==> src/rtl/snoop_bus_arbiter_if.sv <==
// Bus-side signal bundle for snoop_bus_arbiter.
// The master modport is the arbiter's view; the slave modport is the CPU-side view.
interface snoop_bus_arbiter_if #(
    parameter int unsigned WIDTH = 10
) ();

    logic [2:0]       req;
    logic [WIDTH-1:0] msg0;
    logic [WIDTH-1:0] msg1;
    logic [WIDTH-1:0] msg2;
    logic [2:0]       snoop_shared;
    logic [2:0]       grant;
    logic [WIDTH-1:0] bus;
    logic             bus_valid;
    logic             shared_out;
    logic             done;

    modport master (
        input  req,
        input  msg0,
        input  msg1,
        input  msg2,
        input  snoop_shared,
        output grant,
        output bus,
        output bus_valid,
        output shared_out,
        output done
    );

    modport slave (
        output req,
        output msg0,
        output msg1,
        output msg2,
        output snoop_shared,
        input  grant,
        input  bus,
        input  bus_valid,
        input  shared_out,
        input  done
    );

endinterface

==> src/rtl/snoop_bus_arbiter.sv <==
// 3-requester round-robin snoop bus arbiter.
// A granted CPU's message is latched and broadcast for HOLD_CYCLES cycles. The non-owner
// snoop_shared bits are then ORed and returned to the owner together with a one-cycle done pulse.
// Optional macro BUS_ARB_COUNT_EN adds a 16-bit wrapping count of completed transactions.
module snoop_bus_arbiter #(
    parameter int unsigned WIDTH       = 10,
    // Legal range 1..15; the hold counter is 4 bits wide.
    parameter int unsigned HOLD_CYCLES = 2
) (
    input  logic                clock,
    input  logic                clear,
    snoop_bus_arbiter_if.master bus_if
`ifdef BUS_ARB_COUNT_EN
    ,
    output logic [15:0]         txn_count
`endif
);

    typedef enum logic [1:0] {
        StIdle,
        StBcast,
        StCollect,
        StDone
    } state_e;

    localparam logic [3:0] HoldLast = 4'(HOLD_CYCLES);

    state_e           state_q, state_d;
    logic [3:0]       cnt_q, cnt_d;
    logic [1:0]       ptr_q, ptr_d;
    logic [1:0]       owner_q, owner_d;
    logic [2:0]       grant_q, grant_d;
    logic [WIDTH-1:0] bus_q, bus_d;
    logic             bus_valid_q, bus_valid_d;
    logic             shared_q, shared_d;
    logic             done_q, done_d;

    logic [1:0]       win_idx;
    logic [WIDTH-1:0] win_msg;

`ifdef BUS_ARB_COUNT_EN
    logic [15:0]      txn_count_q, txn_count_d;
`endif

    // Round-robin pick: scan upward starting just after the last owner.
    always_comb begin
        win_idx = 2'd0;
        unique case (ptr_q)
            2'd0: begin
                if (bus_if.req[1])      win_idx = 2'd1;
                else if (bus_if.req[2]) win_idx = 2'd2;
                else                    win_idx = 2'd0;
            end
            2'd1: begin
                if (bus_if.req[2])      win_idx = 2'd2;
                else if (bus_if.req[0]) win_idx = 2'd0;
                else                    win_idx = 2'd1;
            end
            default: begin
                if (bus_if.req[0])      win_idx = 2'd0;
                else if (bus_if.req[1]) win_idx = 2'd1;
                else                    win_idx = 2'd2;
            end
        endcase
    end

    // Message of the selected requester, latched only at grant.
    always_comb begin
        win_msg = bus_if.msg0;
        unique case (win_idx)
            2'd1:    win_msg = bus_if.msg1;
            2'd2:    win_msg = bus_if.msg2;
            default: win_msg = bus_if.msg0;
        endcase
    end

    // Next state and next registered outputs of the transaction FSM.
    always_comb begin
        state_d     = state_q;
        cnt_d       = cnt_q;
        ptr_d       = ptr_q;
        owner_d     = owner_q;
        grant_d     = grant_q;
        bus_d       = bus_q;
        bus_valid_d = bus_valid_q;
        shared_d    = shared_q;
        done_d      = done_q;

        unique case (state_q)
            StIdle: begin
                if (bus_if.req != 3'b000) begin
                    owner_d     = win_idx;
                    grant_d     = 3'b001 << win_idx;
                    bus_d       = win_msg;
                    bus_valid_d = 1'b1;
                    cnt_d       = 4'd1;
                    state_d     = StBcast;
                end
            end
            StBcast: begin
                if (cnt_q == HoldLast) begin
                    bus_valid_d = 1'b0;
                    bus_d       = '0;
                    state_d     = StCollect;
                end else begin
                    cnt_d = cnt_q + 4'd1;
                end
            end
            StCollect: begin
                // The owner's own snoop response is masked off.
                shared_d = |(bus_if.snoop_shared & ~grant_q);
                done_d   = 1'b1;
                state_d  = StDone;
            end
            StDone: begin
                grant_d  = 3'b000;
                done_d   = 1'b0;
                shared_d = 1'b0;
                cnt_d    = 4'd0;
                ptr_d    = owner_q;
                state_d  = StIdle;
            end
            default: begin
                state_d = StIdle;
            end
        endcase
    end

`ifdef BUS_ARB_COUNT_EN
    // Completed-transaction counter; wraps naturally at 16 bits.
    always_comb begin
        txn_count_d = txn_count_q + 16'(done_q);
    end
`endif

    // State register with synchronous active-high clear; clear aborts any transaction.
    always_ff @(posedge clock) begin
        if (clear) begin
            state_q     <= StIdle;
            cnt_q       <= 4'd0;
            ptr_q       <= 2'd2;
            owner_q     <= 2'd0;
            grant_q     <= 3'b000;
            bus_q       <= '0;
            bus_valid_q <= 1'b0;
            shared_q    <= 1'b0;
            done_q      <= 1'b0;
        end else begin
            state_q     <= state_d;
            cnt_q       <= cnt_d;
            ptr_q       <= ptr_d;
            owner_q     <= owner_d;
            grant_q     <= grant_d;
            bus_q       <= bus_d;
            bus_valid_q <= bus_valid_d;
            shared_q    <= shared_d;
            done_q      <= done_d;
        end
    end

`ifdef BUS_ARB_COUNT_EN
    // Counter register, cleared with the rest of the block.
    always_ff @(posedge clock) begin
        if (clear) begin
            txn_count_q <= 16'h0000;
        end else begin
            txn_count_q <= txn_count_d;
        end
    end

    assign txn_count = txn_count_q;
`endif

    assign bus_if.grant      = grant_q;
    assign bus_if.bus        = bus_q;
    assign bus_if.bus_valid  = bus_valid_q;
    assign bus_if.shared_out = shared_q;
    assign bus_if.done       = done_q;

endmodule
==> src/flat_wrapper.sv <==
// flat-port wrapper written by rule: the top's interface ports become plain ports
module snoop_bus_arbiter_flat 
#(
    parameter int unsigned WIDTH       = 10,
                                                          
    parameter int unsigned HOLD_CYCLES = 2
)
  (clock, clear, bus_if_req, bus_if_msg0, bus_if_msg1, bus_if_msg2, bus_if_snoop_shared, bus_if_grant, bus_if_bus, bus_if_bus_valid, bus_if_shared_out, bus_if_done);
  snoop_bus_arbiter_if #(.WIDTH(WIDTH)) bus_if_i ();
  input  logic clock;
  input  logic clear;
  input wire logic [$bits(bus_if_i.req)-1:0] bus_if_req;
  input wire logic [$bits(bus_if_i.msg0)-1:0] bus_if_msg0;
  input wire logic [$bits(bus_if_i.msg1)-1:0] bus_if_msg1;
  input wire logic [$bits(bus_if_i.msg2)-1:0] bus_if_msg2;
  input wire logic [$bits(bus_if_i.snoop_shared)-1:0] bus_if_snoop_shared;
  output wire logic [$bits(bus_if_i.grant)-1:0] bus_if_grant;
  output wire logic [$bits(bus_if_i.bus)-1:0] bus_if_bus;
  output wire logic [$bits(bus_if_i.bus_valid)-1:0] bus_if_bus_valid;
  output wire logic [$bits(bus_if_i.shared_out)-1:0] bus_if_shared_out;
  output wire logic [$bits(bus_if_i.done)-1:0] bus_if_done;
  assign bus_if_i.req = bus_if_req;
  assign bus_if_i.msg0 = bus_if_msg0;
  assign bus_if_i.msg1 = bus_if_msg1;
  assign bus_if_i.msg2 = bus_if_msg2;
  assign bus_if_i.snoop_shared = bus_if_snoop_shared;
  assign bus_if_grant = bus_if_i.grant;
  assign bus_if_bus = bus_if_i.bus;
  assign bus_if_bus_valid = bus_if_i.bus_valid;
  assign bus_if_shared_out = bus_if_i.shared_out;
  assign bus_if_done = bus_if_i.done;
  snoop_bus_arbiter #(.WIDTH(WIDTH), .HOLD_CYCLES(HOLD_CYCLES)) u_core (.clock(clock), .clear(clear), .bus_if(bus_if_i));
endmodule
==> config.mk <==
export PLATFORM = asap7
export DESIGN_NAME = snoop_bus_arbiter_flat
export DESIGN_NICKNAME = d
export VERILOG_FILES = /design/src/rtl/snoop_bus_arbiter_if.sv /design/src/rtl/snoop_bus_arbiter.sv /design/src/flat_wrapper.sv
export SDC_FILE = /design/constraint.sdc
export NUM_CORES = 1
export LEC_CHECK = 0
export BUFFER_PORTS_ARGS = -buffer_cell BUFx4_ASAP7_75t_R
export CAP_MARGIN = 20
export CORE_UTILIZATION = 56
export CORNER = TC
export DETAILED_ROUTE_END_ITERATION = 16
export PLACE_DENSITY_LB_ADDON = 0.12
export SLEW_MARGIN = 20
export SYNTH_ARGS = -nofsm -noshare
export SYNTH_HDL_FRONTEND = slang
export SYNTH_SLANG_ARGS = --single-unit
==> constraint.sdc <==
# times in ps, capacitances in fF
create_clock -name clock -period 320 [get_ports clock]
set_input_delay 32 -clock clock [delete_from_list [all_inputs] [get_ports clock]]
set_output_delay 32 -clock clock [all_outputs]
set_load 2 [all_outputs]
# After elaboration in Yosys (flattened, before gate mapping)
# Index checks and enable logic that the tools add are counted.
# word_totals
ff_bits	26
latchBits	0
mem_bits_rw	0
romBits	0
input_bits	38
word_cells	60
memories	0
# classes
addsub	1
multipliers	0
n_div	0
order_cmp	0
n_eq_ne	10
n_shift	1
n_mux	24
bitwise	2
n_reduce_logical	13
# op_table
op	count
$pmux 10 s2	2
$mux 10	2
$mux 2	7
$pmux 4 s3	1
$mux 4	2
$pmux 2 s4	1
$eq 2x1->1 const B	3
$eq 2x2->1 const B	3
$pmux 1 s2	3
$pmux 3 s2	1
$reduce_and 2->1	3
$reduce_and 3->1	2
$reduce_bool 2->1	3
$reduce_bool 3->1	2
$add 4x1->4 const B	1
$eq 4x2->1 const B	1
$logic_not 2->1	2
$ne 2x1->1 const B	2
$pmux 2 s2	1
$and 3x3->3	1
$mux 1	3
$mux 3	1
$not 3->3	1
$reduce_or 3->1	1
other kinds (2)	2

# Logic depth before layout (Yosys ltp)
# Gate-level depths: netlist (run 1).
# depth
word_depth	7
depth_mapped	7
mapped_depth_nobuf	5

# Worst setup path before layout (run 1)
# Ideal clock, no wire load.
# synth_timing
path_kind	register to register
from	register u_core.state_q[0]
to	register u_core.bus_q[0], in the netlist u_core.bus_if.bus[0]
setup_ps	5.7
arrival_ps	224.7
required_ps	314.3
setup_slack_ps	89.7
stages_incl_launch_ff	7
synth_period_minus_slack_ps	230.3
cell_sequence	DFFHQNx1 -> BUFx2 -> INVx1 -> AND5x2 -> NOR2x1 -> AO32x1 -> OA21x2
# synth_between
elab_chain_len	3
word_cells_on_any_way	7
# synth_lines
element	line	rtl
from (decl)	snoop_bus_arbiter.sv:28	state_e state_q, state_d;
from (signal assigned)	snoop_bus_arbiter.sv:139	state_q <= StIdle;
from (signal assigned)	snoop_bus_arbiter.sv:149	state_q <= state_d;
$eq 2x1->1 or $logic_not 2->1 (tied branches)	snoop_bus_arbiter.sv:89	unique case (state_q)
$ne 2x1->1 (no line) or $reduce_bool 2->1 (tied branches)	-	
$reduce_and 3->1 (no line)	-	
to (signal assigned)	snoop_bus_arbiter.sv:154	bus_q <= bus_d;
to (decl)	snoop_bus_arbiter.sv:33	logic [WIDTH-1:0] bus_q, bus_d;
# Parallel ways exist; a longest one is shown, timed or not.
# A chain may end at the register's enable or synchronous reset.

# Worst setup path after layout (run 1)
# layout_timing
from	register u_core.ptr_q[1]
to	register u_core.grant_q[1], in the netlist u_core.bus_if.grant[1]
# layout_between
elab_chain_len	5
word_cells_on_any_way	6
# layout_lines
element	line	rtl
from (decl)	snoop_bus_arbiter.sv:30	logic [1:0] ptr_q, ptr_d;
from (signal assigned)	snoop_bus_arbiter.sv:151	ptr_q <= ptr_d;
$eq 2x1->1 or $logic_not 2->1 (tied branches)	snoop_bus_arbiter.sv:48	unique case (ptr_q)
$pmux 2 s2 (*)	snoop_bus_arbiter.sv:48	
$shl 1x2->3 (*)	snoop_bus_arbiter.sv:93	grant_d = 3'b001 << win_idx;
$mux 3 (*)	snoop_bus_arbiter.sv:91	if (bus_if.req != 3'b000) begin
$pmux 3 s2 (*)	snoop_bus_arbiter.sv:89	
to (signal assigned)	snoop_bus_arbiter.sv:153	grant_q <= grant_d;
to (decl)	snoop_bus_arbiter.sv:32	logic [2:0] grant_q, grant_d;
# Mark *: on every way between the ends. The rest lies on a longest branch, timed or not. The select of a mux whose other input is x is not followed.

==> flow_metrics.env, run 1 <==
export IMPL_cts_max_level=1
export IMPL_start_util=0.594
export IMPL_drt_total_wl_microns=474
export IMPL_crit_arrival_ps=311
export IMPL_vias_per_cell=6.78
export IMPL_vdd_ir_drop_max_mv=3.02
export IMPL_rows=22
export IMPL_postCtsSetupBuffers=0
export IMPL_status="completed"
export IMPL_cp_max_fo=12
export IMPL_synth_compound_area_frac=0.318
export IMPL_routedWlPerCell_microns=1.74
export IMPL_leakage_nw=26.4
export IMPL_io_buffer_count=53
export IMPL_place_inst=267
export IMPL_avgSynthCellArea_sq_um=0.120
export IMPL_gr_total_overflow=0
export IMPL_cts_buffers=3
export IMPL_num_vias=1845
export IMPL_yosys_area_share_simple=0.225
export IMPL_synth_fp_nets=220
export IMPL_drt_iter0_drc=49
export IMPL_maxCapViolations=0
export IMPL_clk_pin_slew_ps=47
export IMPL_clk_latency_ps=51
export IMPL_postCtsHoldBufs=1
export IMPL_fillerInstances=200
export IMPL_first_pass_iters=3
export IMPL_cts_root_buffer="BUFx2"
export IMPL_synthAdderAreaFrac=0
export IMPL_syn_inst=182
export IMPL_synth_seq_area_share=0.346
export IMPL_seqCellArea_sq_um=7.58
export IMPL_synth_xor_area_frac=0.00731
export IMPL_die_area_sq_um=68.2
export IMPL_power_per_cell_area_nw_per_um2=7810
export IMPL_setup_viol=0
export IMPL_min_from="clear"
export IMPL_required_ps=361
export IMPL_grt_pass1_wl_microns=774
export IMPL_worst_clock_skew_ps=4.67
export IMPL_antenna_left=0
export IMPL_instances_no_fill=272
export IMPL_first_global_vias=1814
export IMPL_critPathLaunch="u_core.ptr_q[1]"
export IMPL_finalSetupTns_ps=0
export IMPL_ys_warnings_count=1
export IMPL_multiInputGateArea_sq_um=12.1
export IMPL_grt_max_degree=29
export IMPL_dieHeight_microns=8.26
export IMPL_timing_rr_start="u_core.ptr_q[1]"
export IMPL_core_area_sq_um=36.9
export IMPL_synthArstFlopShare=0
export IMPL_relSlewSlack=0.593
export IMPL_synth_flop_cell="DFFHQNx1"
export IMPL_cp_start_kind="flip-flop"
export IMPL_diodes=0
export IMPL_hold_viol=0
export IMPL_endpoint_kind="flip-flop"
export IMPL_layout_commonest_cell="BUFx4"
export IMPL_cts_sinks=26
export IMPL_die_w_microns=8.26
export IMPL_cts_tree="done"
export IMPL_drv_slew=0
export IMPL_path_class="flip-flop to flip-flop"
export IMPL_worst_slew_pin_slew_ps=130
export IMPL_synth_comb_area_leader="compound AO/OA/AOI/OAI gates"
export IMPL_drc=0
export IMPL_syn_area_sq_um=21.9
export IMPL_fmax_mhz=3710
export IMPL_io_pins=54
export IMPL_ys_ff_latch=26
export IMPL_place_gp_congestion=0.513
export IMPL_period_needed_ps=270
export IMPL_hold_class="primary input to flip-flop"
export IMPL_clockBufferDepth=2
export IMPL_grt_usage=0.0880
export IMPL_timing_final_crit_share=0.843
export IMPL_nNetsFinal=267
export IMPL_synthDistinctLibCells=25
export IMPL_syn_to_final_growth_pct=27.9
export IMPL_drive_gt1_frac=0.461
export IMPL_final_cell_mix="BUFx4, DFFHQNx1, INVx1"
export IMPL_cts_resized=0
export IMPL_hpwlAfterDp_microns=377
export IMPL_rsz0062_at_grt="no"
==> per-layer routing <==
metal  global-route usage  wire [microns]  vias up
M7                      0               0        -
M6                      0               0        0
M5                 0.0419              30        0
M4                 0.0233              44       26
M3                  0.187             232      128
M2                  0.175             167      948
M1                      -               -      743
==> flip-flops by register name (all words and copies together) (netlist names), 2 cells and up <==
name                 flops
u_core.cnt_q             4
u_core.bus_if.bus       10
u_core.ptr_q             2
u_core.state_q           2
u_core.owner_q           2
u_core.bus_if.grant      3
==> power by group <==
part / switching, mW / total, mW / leakage [nW] / internal, mW
clock: 0.0304 / 0.0415 / 0.281 / 0.0112
combinational: 0.0302 / 0.0696 / 20.3 / 0.0394
sequential: 0.00367 / 0.108 / 5.81 / 0.104
total: 0.0642 / 0.219 / 26.4 / 0.155
==> cells in the mapped netlist, types with 2 or more instances <==
master | instances | area [sq um]
AND2x2 | 9 | 0.787
AND3x1 | 3 | 0.262
AND4x1 | 10 | 1.02
AO21x1 | 15 | 1.31
AO32x1 | 12 | 1.40
AOI21x1 | 3 | 0.350
BUFx2 | 12 | 0.875
BUFx3 | 2 | 0.175
DFFHQNx1 | 26 | 7.58
INVx1 | 25 | 1.09
NAND2x1 | 8 | 0.700
NOR2x1 | 8 | 0.700
OA211x2 | 13 | 1.52
OA21x2 | 17 | 1.74
OAI21x1 | 3 | 0.350
OR3x1 | 6 | 0.525
OR5x1 | 2 | 0.233
==> kinds of logic (layout without fill, tap and decap cells) <==
| group | count (synthesis) | in the layout |
|---|---|---|
| compound gates | 65 | 65 |
| xor+xnor | 1 | 1 |
| buf+inv | 40 | 86 |
| simple gates | 50 | 50 |
| flops | 26 | 26 |
==> worst max-delay path, stage by stage (launching register included) <==
cell	delay (ps)
DFFHQNx1	71
INVx1	21
AND3x1	56
NOR2x1	58
OA21x2	41
NOR2x1	10
==> path summary, 6_finish.rpt <==
check	to	slack (ps)	depth (start not counted)
worst max register to register	u_core.bus_if.grant[1]	50	5
worst max-delay path	u_core.bus_if.grant[1]	50	5
worst min-delay path	u_core.cnt_q[2]	11	3
worst min register to register	u_core.ptr_q[1]	63	2
==> stage by stage <==
step            util  setup slack (ps)  area, sq um  power (mW)  hold WS [ps]
2_1_floorplan      -              89.7         21.9       0.160          55.9
3_3_place_gp   0.751              64.9         27.7       0.180          58.7
3_5_place_dp   0.751              56.1         27.7       0.182          59.4
6_report       0.760              50.3         28.1       0.219          11.4
5_1_grt        0.760              38.7         28.1       0.224          10.8
4_1_cts        0.760              55.0         28.1       0.219          11.5
==> area by class of cell <==
| cell class | count | area share |
|---|---|---|
| Multi-Input combinational cell | 116 | 0.430 |
| Sequential cell | 26 | 0.270 |
| Timing Repair Buffer | 57 | 0.205 |
| Tap cell | 44 | 0.0457 |
| Inverter | 25 | 0.0390 |
| Clock buffer | 3 | 0.00780 |
| Clock inverter | 1 | 0.00260 |
(Power assumes the default switching activity.)
==> run 2: changes to the inputs <==
Settings changed: CORE_UTILIZATION 56 to 52.
Clock period 320 ps to 265 ps, I/O delays scaled along.
==> run 2 against run 1 <==
Against the previous run:
- register-to-register slack worse by 42 ps
- non-clock buffer count up 4
- count of clock-buffer cells in the layout unchanged
- first-iteration DRC count down 63%
- clock power up 12%
- setup slack worse by 42 ps
- final area up 1.4%
- sequential power up 19%
- critical path type unchanged
- critical endpoint unchanged
==> flow_metrics.env, run 2 (same netlist as run 1, synthesis figures left out) <==
export IMPL_status="completed"
export IMPL_whs_path_depth=3
export IMPL_grt_max_degree=23
export IMPL_die_area_sq_um=72.1
export IMPL_min_from="clear"
export IMPL_clk_pin_slew_ps=44
export IMPL_p_comb_frac=0.333
export IMPL_num_vias=1886
export IMPL_drc=0
export IMPL_crit_arrival_ps=296
export IMPL_timing_rr_end="u_core.bus_if.grant[1]"
export IMPL_drive_gt1_frac=0.472
export IMPL_final_cell_mix="BUFx4, DFFHQNx1, INVx1"
export IMPL_fmax_mhz=3890
export IMPL_start_util=0.550
export IMPL_layout_commonest_cell="BUFx4"
export IMPL_diodes=0
export IMPL_cp_start_kind="flip-flop"
export IMPL_drt_total_wl_microns=484
export IMPL_maxCapViolations=0
export IMPL_cts_sinks=26
export IMPL_leakage_nw=26.9
export IMPL_path_class="flip-flop to flip-flop"
export IMPL_drt_iter0_drc=18
export IMPL_io_buffer_count=53
export IMPL_internal_power_mw=0.188
export IMPL_cts_tree="done"
export IMPL_postCtsSetupBuffers=0
export IMPL_wl_m2_microns=161
export IMPL_gr_total_overflow=0
export IMPL_clockBufferDepth=2
export IMPL_nNetsFinal=271
export IMPL_timing_final_crit_share=0.970
export IMPL_grt_usage=0.0861
export IMPL_place_inst=273
export IMPL_finalSetupTns_ps=0
export IMPL_hpwlAfterDp_microns=374
export IMPL_instances_no_fill=277
export IMPL_relSlewSlack=0.557
export IMPL_required_ps=304
export IMPL_p_sw_mw=0.0758
export IMPL_m4_length_microns=52
export IMPL_vdd_ir_drop_max_mv=3.44
export IMPL_cts_max_level=1
export IMPL_hold_ws_ps=7.08
export IMPL_clkPwrFrac=0.176
export IMPL_timing_rr_start="u_core.ptr_q[1]"
export IMPL_rows=23
export IMPL_grt_pass1_wl_microns=779
export IMPL_die_w_microns=8.49
export IMPL_vias_per_cell=6.81
export IMPL_first_pass_iters=2
export IMPL_cts_root_buffer="BUFx2"
export IMPL_r2r_setup_slack_ps=8
export IMPL_dieHeight_microns=8.49
export IMPL_hold_class="primary input to flip-flop"
export IMPL_cp_max_fo=12
export IMPL_endpoint_kind="flip-flop"
export IMPL_clk_latency_ps=51
export IMPL_ff2ff_path_depth=5
export IMPL_worst_clock_skew_ps=4.75
export IMPL_power_per_cell_area_nw_per_um2=9260
export IMPL_io_pins=54
export IMPL_dp_slack_ps=0.522
export IMPL_first_global_vias=1833
export IMPL_seqPwrFrac=0.491
export IMPL_hold_end="u_core.cnt_q[2]"
export IMPL_largest_reg_flops=10
export IMPL_place_gp_congestion=0.495
export IMPL_syn_to_final_growth_pct=29.7
export IMPL_worst_slew_pin_slew_ps=142
export IMPL_wl_m3_microns=235
export IMPL_finalWorstSetupSlack_ps=8.05
export IMPL_hold_viol=0
export IMPL_setup_viol=0
export IMPL_p_sw_frac=0.288
export IMPL_period_needed_ps=257
export IMPL_core_area_sq_um=39.9
export IMPL_routedWlPerCell_microns=1.75
export IMPL_drv_slew=0
export IMPL_antenna_left=0
export IMPL_rsz0062_at_grt="no"
export IMPL_postLayoutCoreUtil=0.713
export IMPL_cts_buffers=3
==> run 2: cell count changes in the layout (fill, tap and decap cells not counted) <==
cell    delta
NOR2x2     +1
BUFx3      +4
INVx3      -1
NOR2x1     -1
==> run 2: critical path, cell delays in order (launching register included) <==
cell      delay, ps
DFFHQNx1         71
INVx1            22
AND3x1           60
NOR2x2           44
OA21x2           36
NOR2x1           10
==> run 2: metrics by stage <==
step	area [sq um]	power, mW
global placement	28.1	0.221
detailed placement	28.1	0.222
finish	28.4	0.263
floorplan	21.9	0.193
global route	28.4	0.270
CTS	28.4	0.264
==> run 2: final cells by class <==
| class | instances | area (sq um) |
|---|---|---|
| Multi-Input combinational cell | 116 | 12.1 |
| Fill cell | 232 | 11.5 |
| Sequential cell | 26 | 7.58 |
| Timing Repair Buffer | 61 | 6.09 |
| Tap cell | 46 | 1.34 |
| Inverter | 25 | 1.09 |
| Clock buffer | 3 | 0.219 |
==> run 2: power by group through the flow <==
stage	Combinational, mW	Clock, mW	Sequential [mW]
floorplan	0.0585	0	0.134
global placement	0.0862	0	0.135
detailed placement	0.0871	0	0.135
CTS	0.0878	0.0466	0.129
global route	0.0912	0.0490	0.130
finish	0.0878	0.0464	0.129
==> run 2: worst max-delay path by stage <==
| stage | to | from |
|---|---|---|
| 2_1_floorplan | u_core.bus_if.bus[0] | u_core.state_q[0] |
| 3_3_place_gp | u_core.bus_if.grant[0] | u_core.ptr_q[1] |
| 3_5_place_dp | u_core.bus_if.grant[0] | u_core.ptr_q[1] |
| 4_1_cts | u_core.bus_if.grant[1] | u_core.ptr_q[1] |
| 5_1_grt | u_core.bus_if.grant[1] | u_core.ptr_q[1] |
| 6_report | u_core.bus_if.grant[1] | u_core.ptr_q[1] |
==> run 2: what timing repair did <==
| item | 4_1_cts | 5_1_grt |
|---|---|---|
| endpoints found under the setup margin | 4 | 0 |
| gates resized for setup | 1 | 0 |
| hold buffers | 1 | 0 |
| endpoints found under the hold margin | 6 | 0 |
==> run 2: routing by layer <==
| layer | GRT usage | part of all wire | up-vias |
|---|---|---|---|
| M1 | - | - | 750 |
| M2 | 0.177 | 0.33 | 974 |
| M3 | 0.179 | 0.49 | 129 |
| M4 | 0.0363 | 0.11 | 33 |
| M5 | 0.0275 | 0.072 | 0 |
| M6 | 0 | 0 | 0 |
| M7 | 0 | 0 | - |
==> run 3: changes to the inputs <==
Clock period 265 ps to 240 ps, I/O delays scaled along.
==> run 3 against run 2 <==
Against the previous run:
- fmax is 9.3% higher
- final area rose by 4.3%
- register-to-register slack lost 3 ps
- sequential share of layout area shrank 1.1 points
- critical path depth grew 1
- core utilization is 3.0 points higher
- setup slack got worse by 3.1 ps
- non-clock buffer count rose by 9
- clock power increased by 20%
==> flow_metrics.env, run 3 (same netlist as run 1, synthesis figures left out) <==
export IMPL_status="completed"
export IMPL_die_area_sq_um=72.1
export IMPL_drt_total_wl_microns=508
export IMPL_cts_root_buffer="BUFx2"
export IMPL_cts_max_level=1
export IMPL_leakage_nw=28.8
export IMPL_cp_start_kind="flip-flop"
export IMPL_finalSetupTns_ps=0
export IMPL_grt_max_degree=21
export IMPL_clockBufferDepth=2
export IMPL_crit_slowest_cell="DFFHQNx1"
export IMPL_relSlewSlack=0.574
export IMPL_nNetsFinal=280
export IMPL_io_buffer_count=53
export IMPL_vdd_ir_drop_max_mv=4.33
export IMPL_period_needed_ps=235
export IMPL_fmax_mhz=4250
export IMPL_antenna_left=0
export IMPL_final_cell_mix="BUFx4, DFFHQNx1, INVx1"
export IMPL_cp_max_fo=11
export IMPL_routedWlPerCell_microns=1.77
export IMPL_diodes=0
export IMPL_die_w_microns=8.49
export IMPL_postLayoutCoreUtil=0.743
export IMPL_maxCapViolations=0
export IMPL_fillerInstances=234
export IMPL_total_power_mw=0.302
export IMPL_first_pass_iters=4
export IMPL_cts_buffers=3
export IMPL_drv_slew=0
export IMPL_hpwlAfterDp_microns=402
export IMPL_cp_cell_sequence="AND2x2, OA21x2, BUFx6f, OA211x2, AO21x1, OA21x2"
export IMPL_vias_per_cell=6.77
export IMPL_endpoint_kind="flip-flop"
export IMPL_crit_arrival_ps=290
export IMPL_hold_viol=0
export IMPL_rows=23
export IMPL_cts_sinks=26
export IMPL_cpMostUsedCell="OA21x2"
export IMPL_timing_final_crit_share=0.979
export IMPL_num_vias=1943
export IMPL_io_pins=54
export IMPL_cpPeakStageDelay_ps=71
export IMPL_start_util=0.550
export IMPL_dp_slack_ps=7.92
export IMPL_power_per_cell_area_nw_per_um2=10200
export IMPL_worst_clock_skew_ps=6.01
export IMPL_required_ps=294
export IMPL_drt_iter0_drc=38
export IMPL_first_global_vias=1979
export IMPL_worst_slew_pin_slew_ps=136
export IMPL_drc=0
export IMPL_clk_latency_ps=53
export IMPL_grt_pass1_wl_microns=825
export IMPL_largest_reg_flops=10
export IMPL_gr_total_overflow=0
export IMPL_core_area_sq_um=39.9
export IMPL_cts_tree="done"
export IMPL_hold_class="primary input to flip-flop"
export IMPL_dieHeight_microns=8.49
export IMPL_drive_gt1_frac=0.502
export IMPL_grt_usage=0.0902
export IMPL_place_gp_congestion=0.498
export IMPL_clk_pin_slew_ps=48
export IMPL_path_class="flip-flop to flip-flop"
export IMPL_syn_to_final_growth_pct=35.2
export IMPL_setup_viol=0
export IMPL_finalWorstSetupSlack_ps=4.94
export IMPL_layout_commonest_cell="BUFx4"
-- run 3: worst max-delay path: cells and delay by family, from the launching register on --
family                 cells  cell delay (ps)
AO/OA/AOI/OAI              4              110
flip-flops                 1               71
AND/OR/NAND/NOR            1               31
buffers and inverters      1               23
-- run 3: where the power goes --
part           internal, mW  switching [mW]
Sequential            0.139         0.00405
Combinational        0.0601          0.0435
Clock                0.0148          0.0408
-- run 3: final timing paths --
path	startpoint	end	slack (ps)	depth (start not counted)
worst max register to register	u_core.ptr_q[0]	u_core.bus_if.bus[7]	5	6
worst min-delay path	clear	u_core.cnt_q[2]	1	3
worst min register to register	u_core.owner_q[1]	u_core.ptr_q[1]	65	2
worst max-delay path	u_core.ptr_q[0]	u_core.bus_if.bus[7]	5	6
-- run 3: layer usage --
layer  track usage  wire length, microns  vias up
M1               -                     -      769
M2           0.182                   166      994
M3           0.187                   243      144
M4          0.0286                    60       36
M5          0.0419                    37        0
M6               0                     0        0
M7               0                     0        -
-- run 3: final cells by class --
class,instances,area (sq um),share of cell area
Tap cell,46,1.34,0.0452
Sequential cell,26,7.58,0.256
Clock buffer,3,0.219,0.00737
Clock inverter,1,0.0729,0.00246
Inverter,25,1.09,0.0369
Timing Repair Buffer,70,7.06,0.238
Multi-Input combinational cell,116,12.3,0.414
-- run 3: per-stage QoR --
step	hold slack (ps)	cell area, sq um	cells
floorplan	47.9	21.9	182
global placement	51.4	28.6	277
detailed placement	52.0	28.6	277
CTS	1.44	29.0	282
global route	0.176	29.7	287
finish	1.21	29.7	287
-- run 3: timing repair --
item | CTS | global route
hold buffers | 1 | 0
hold endpoints to repair | 6 | 0
endpoints found under the setup margin | 0 | 12
setup buffers | 0 | 5
resized for setup | 0 | 4
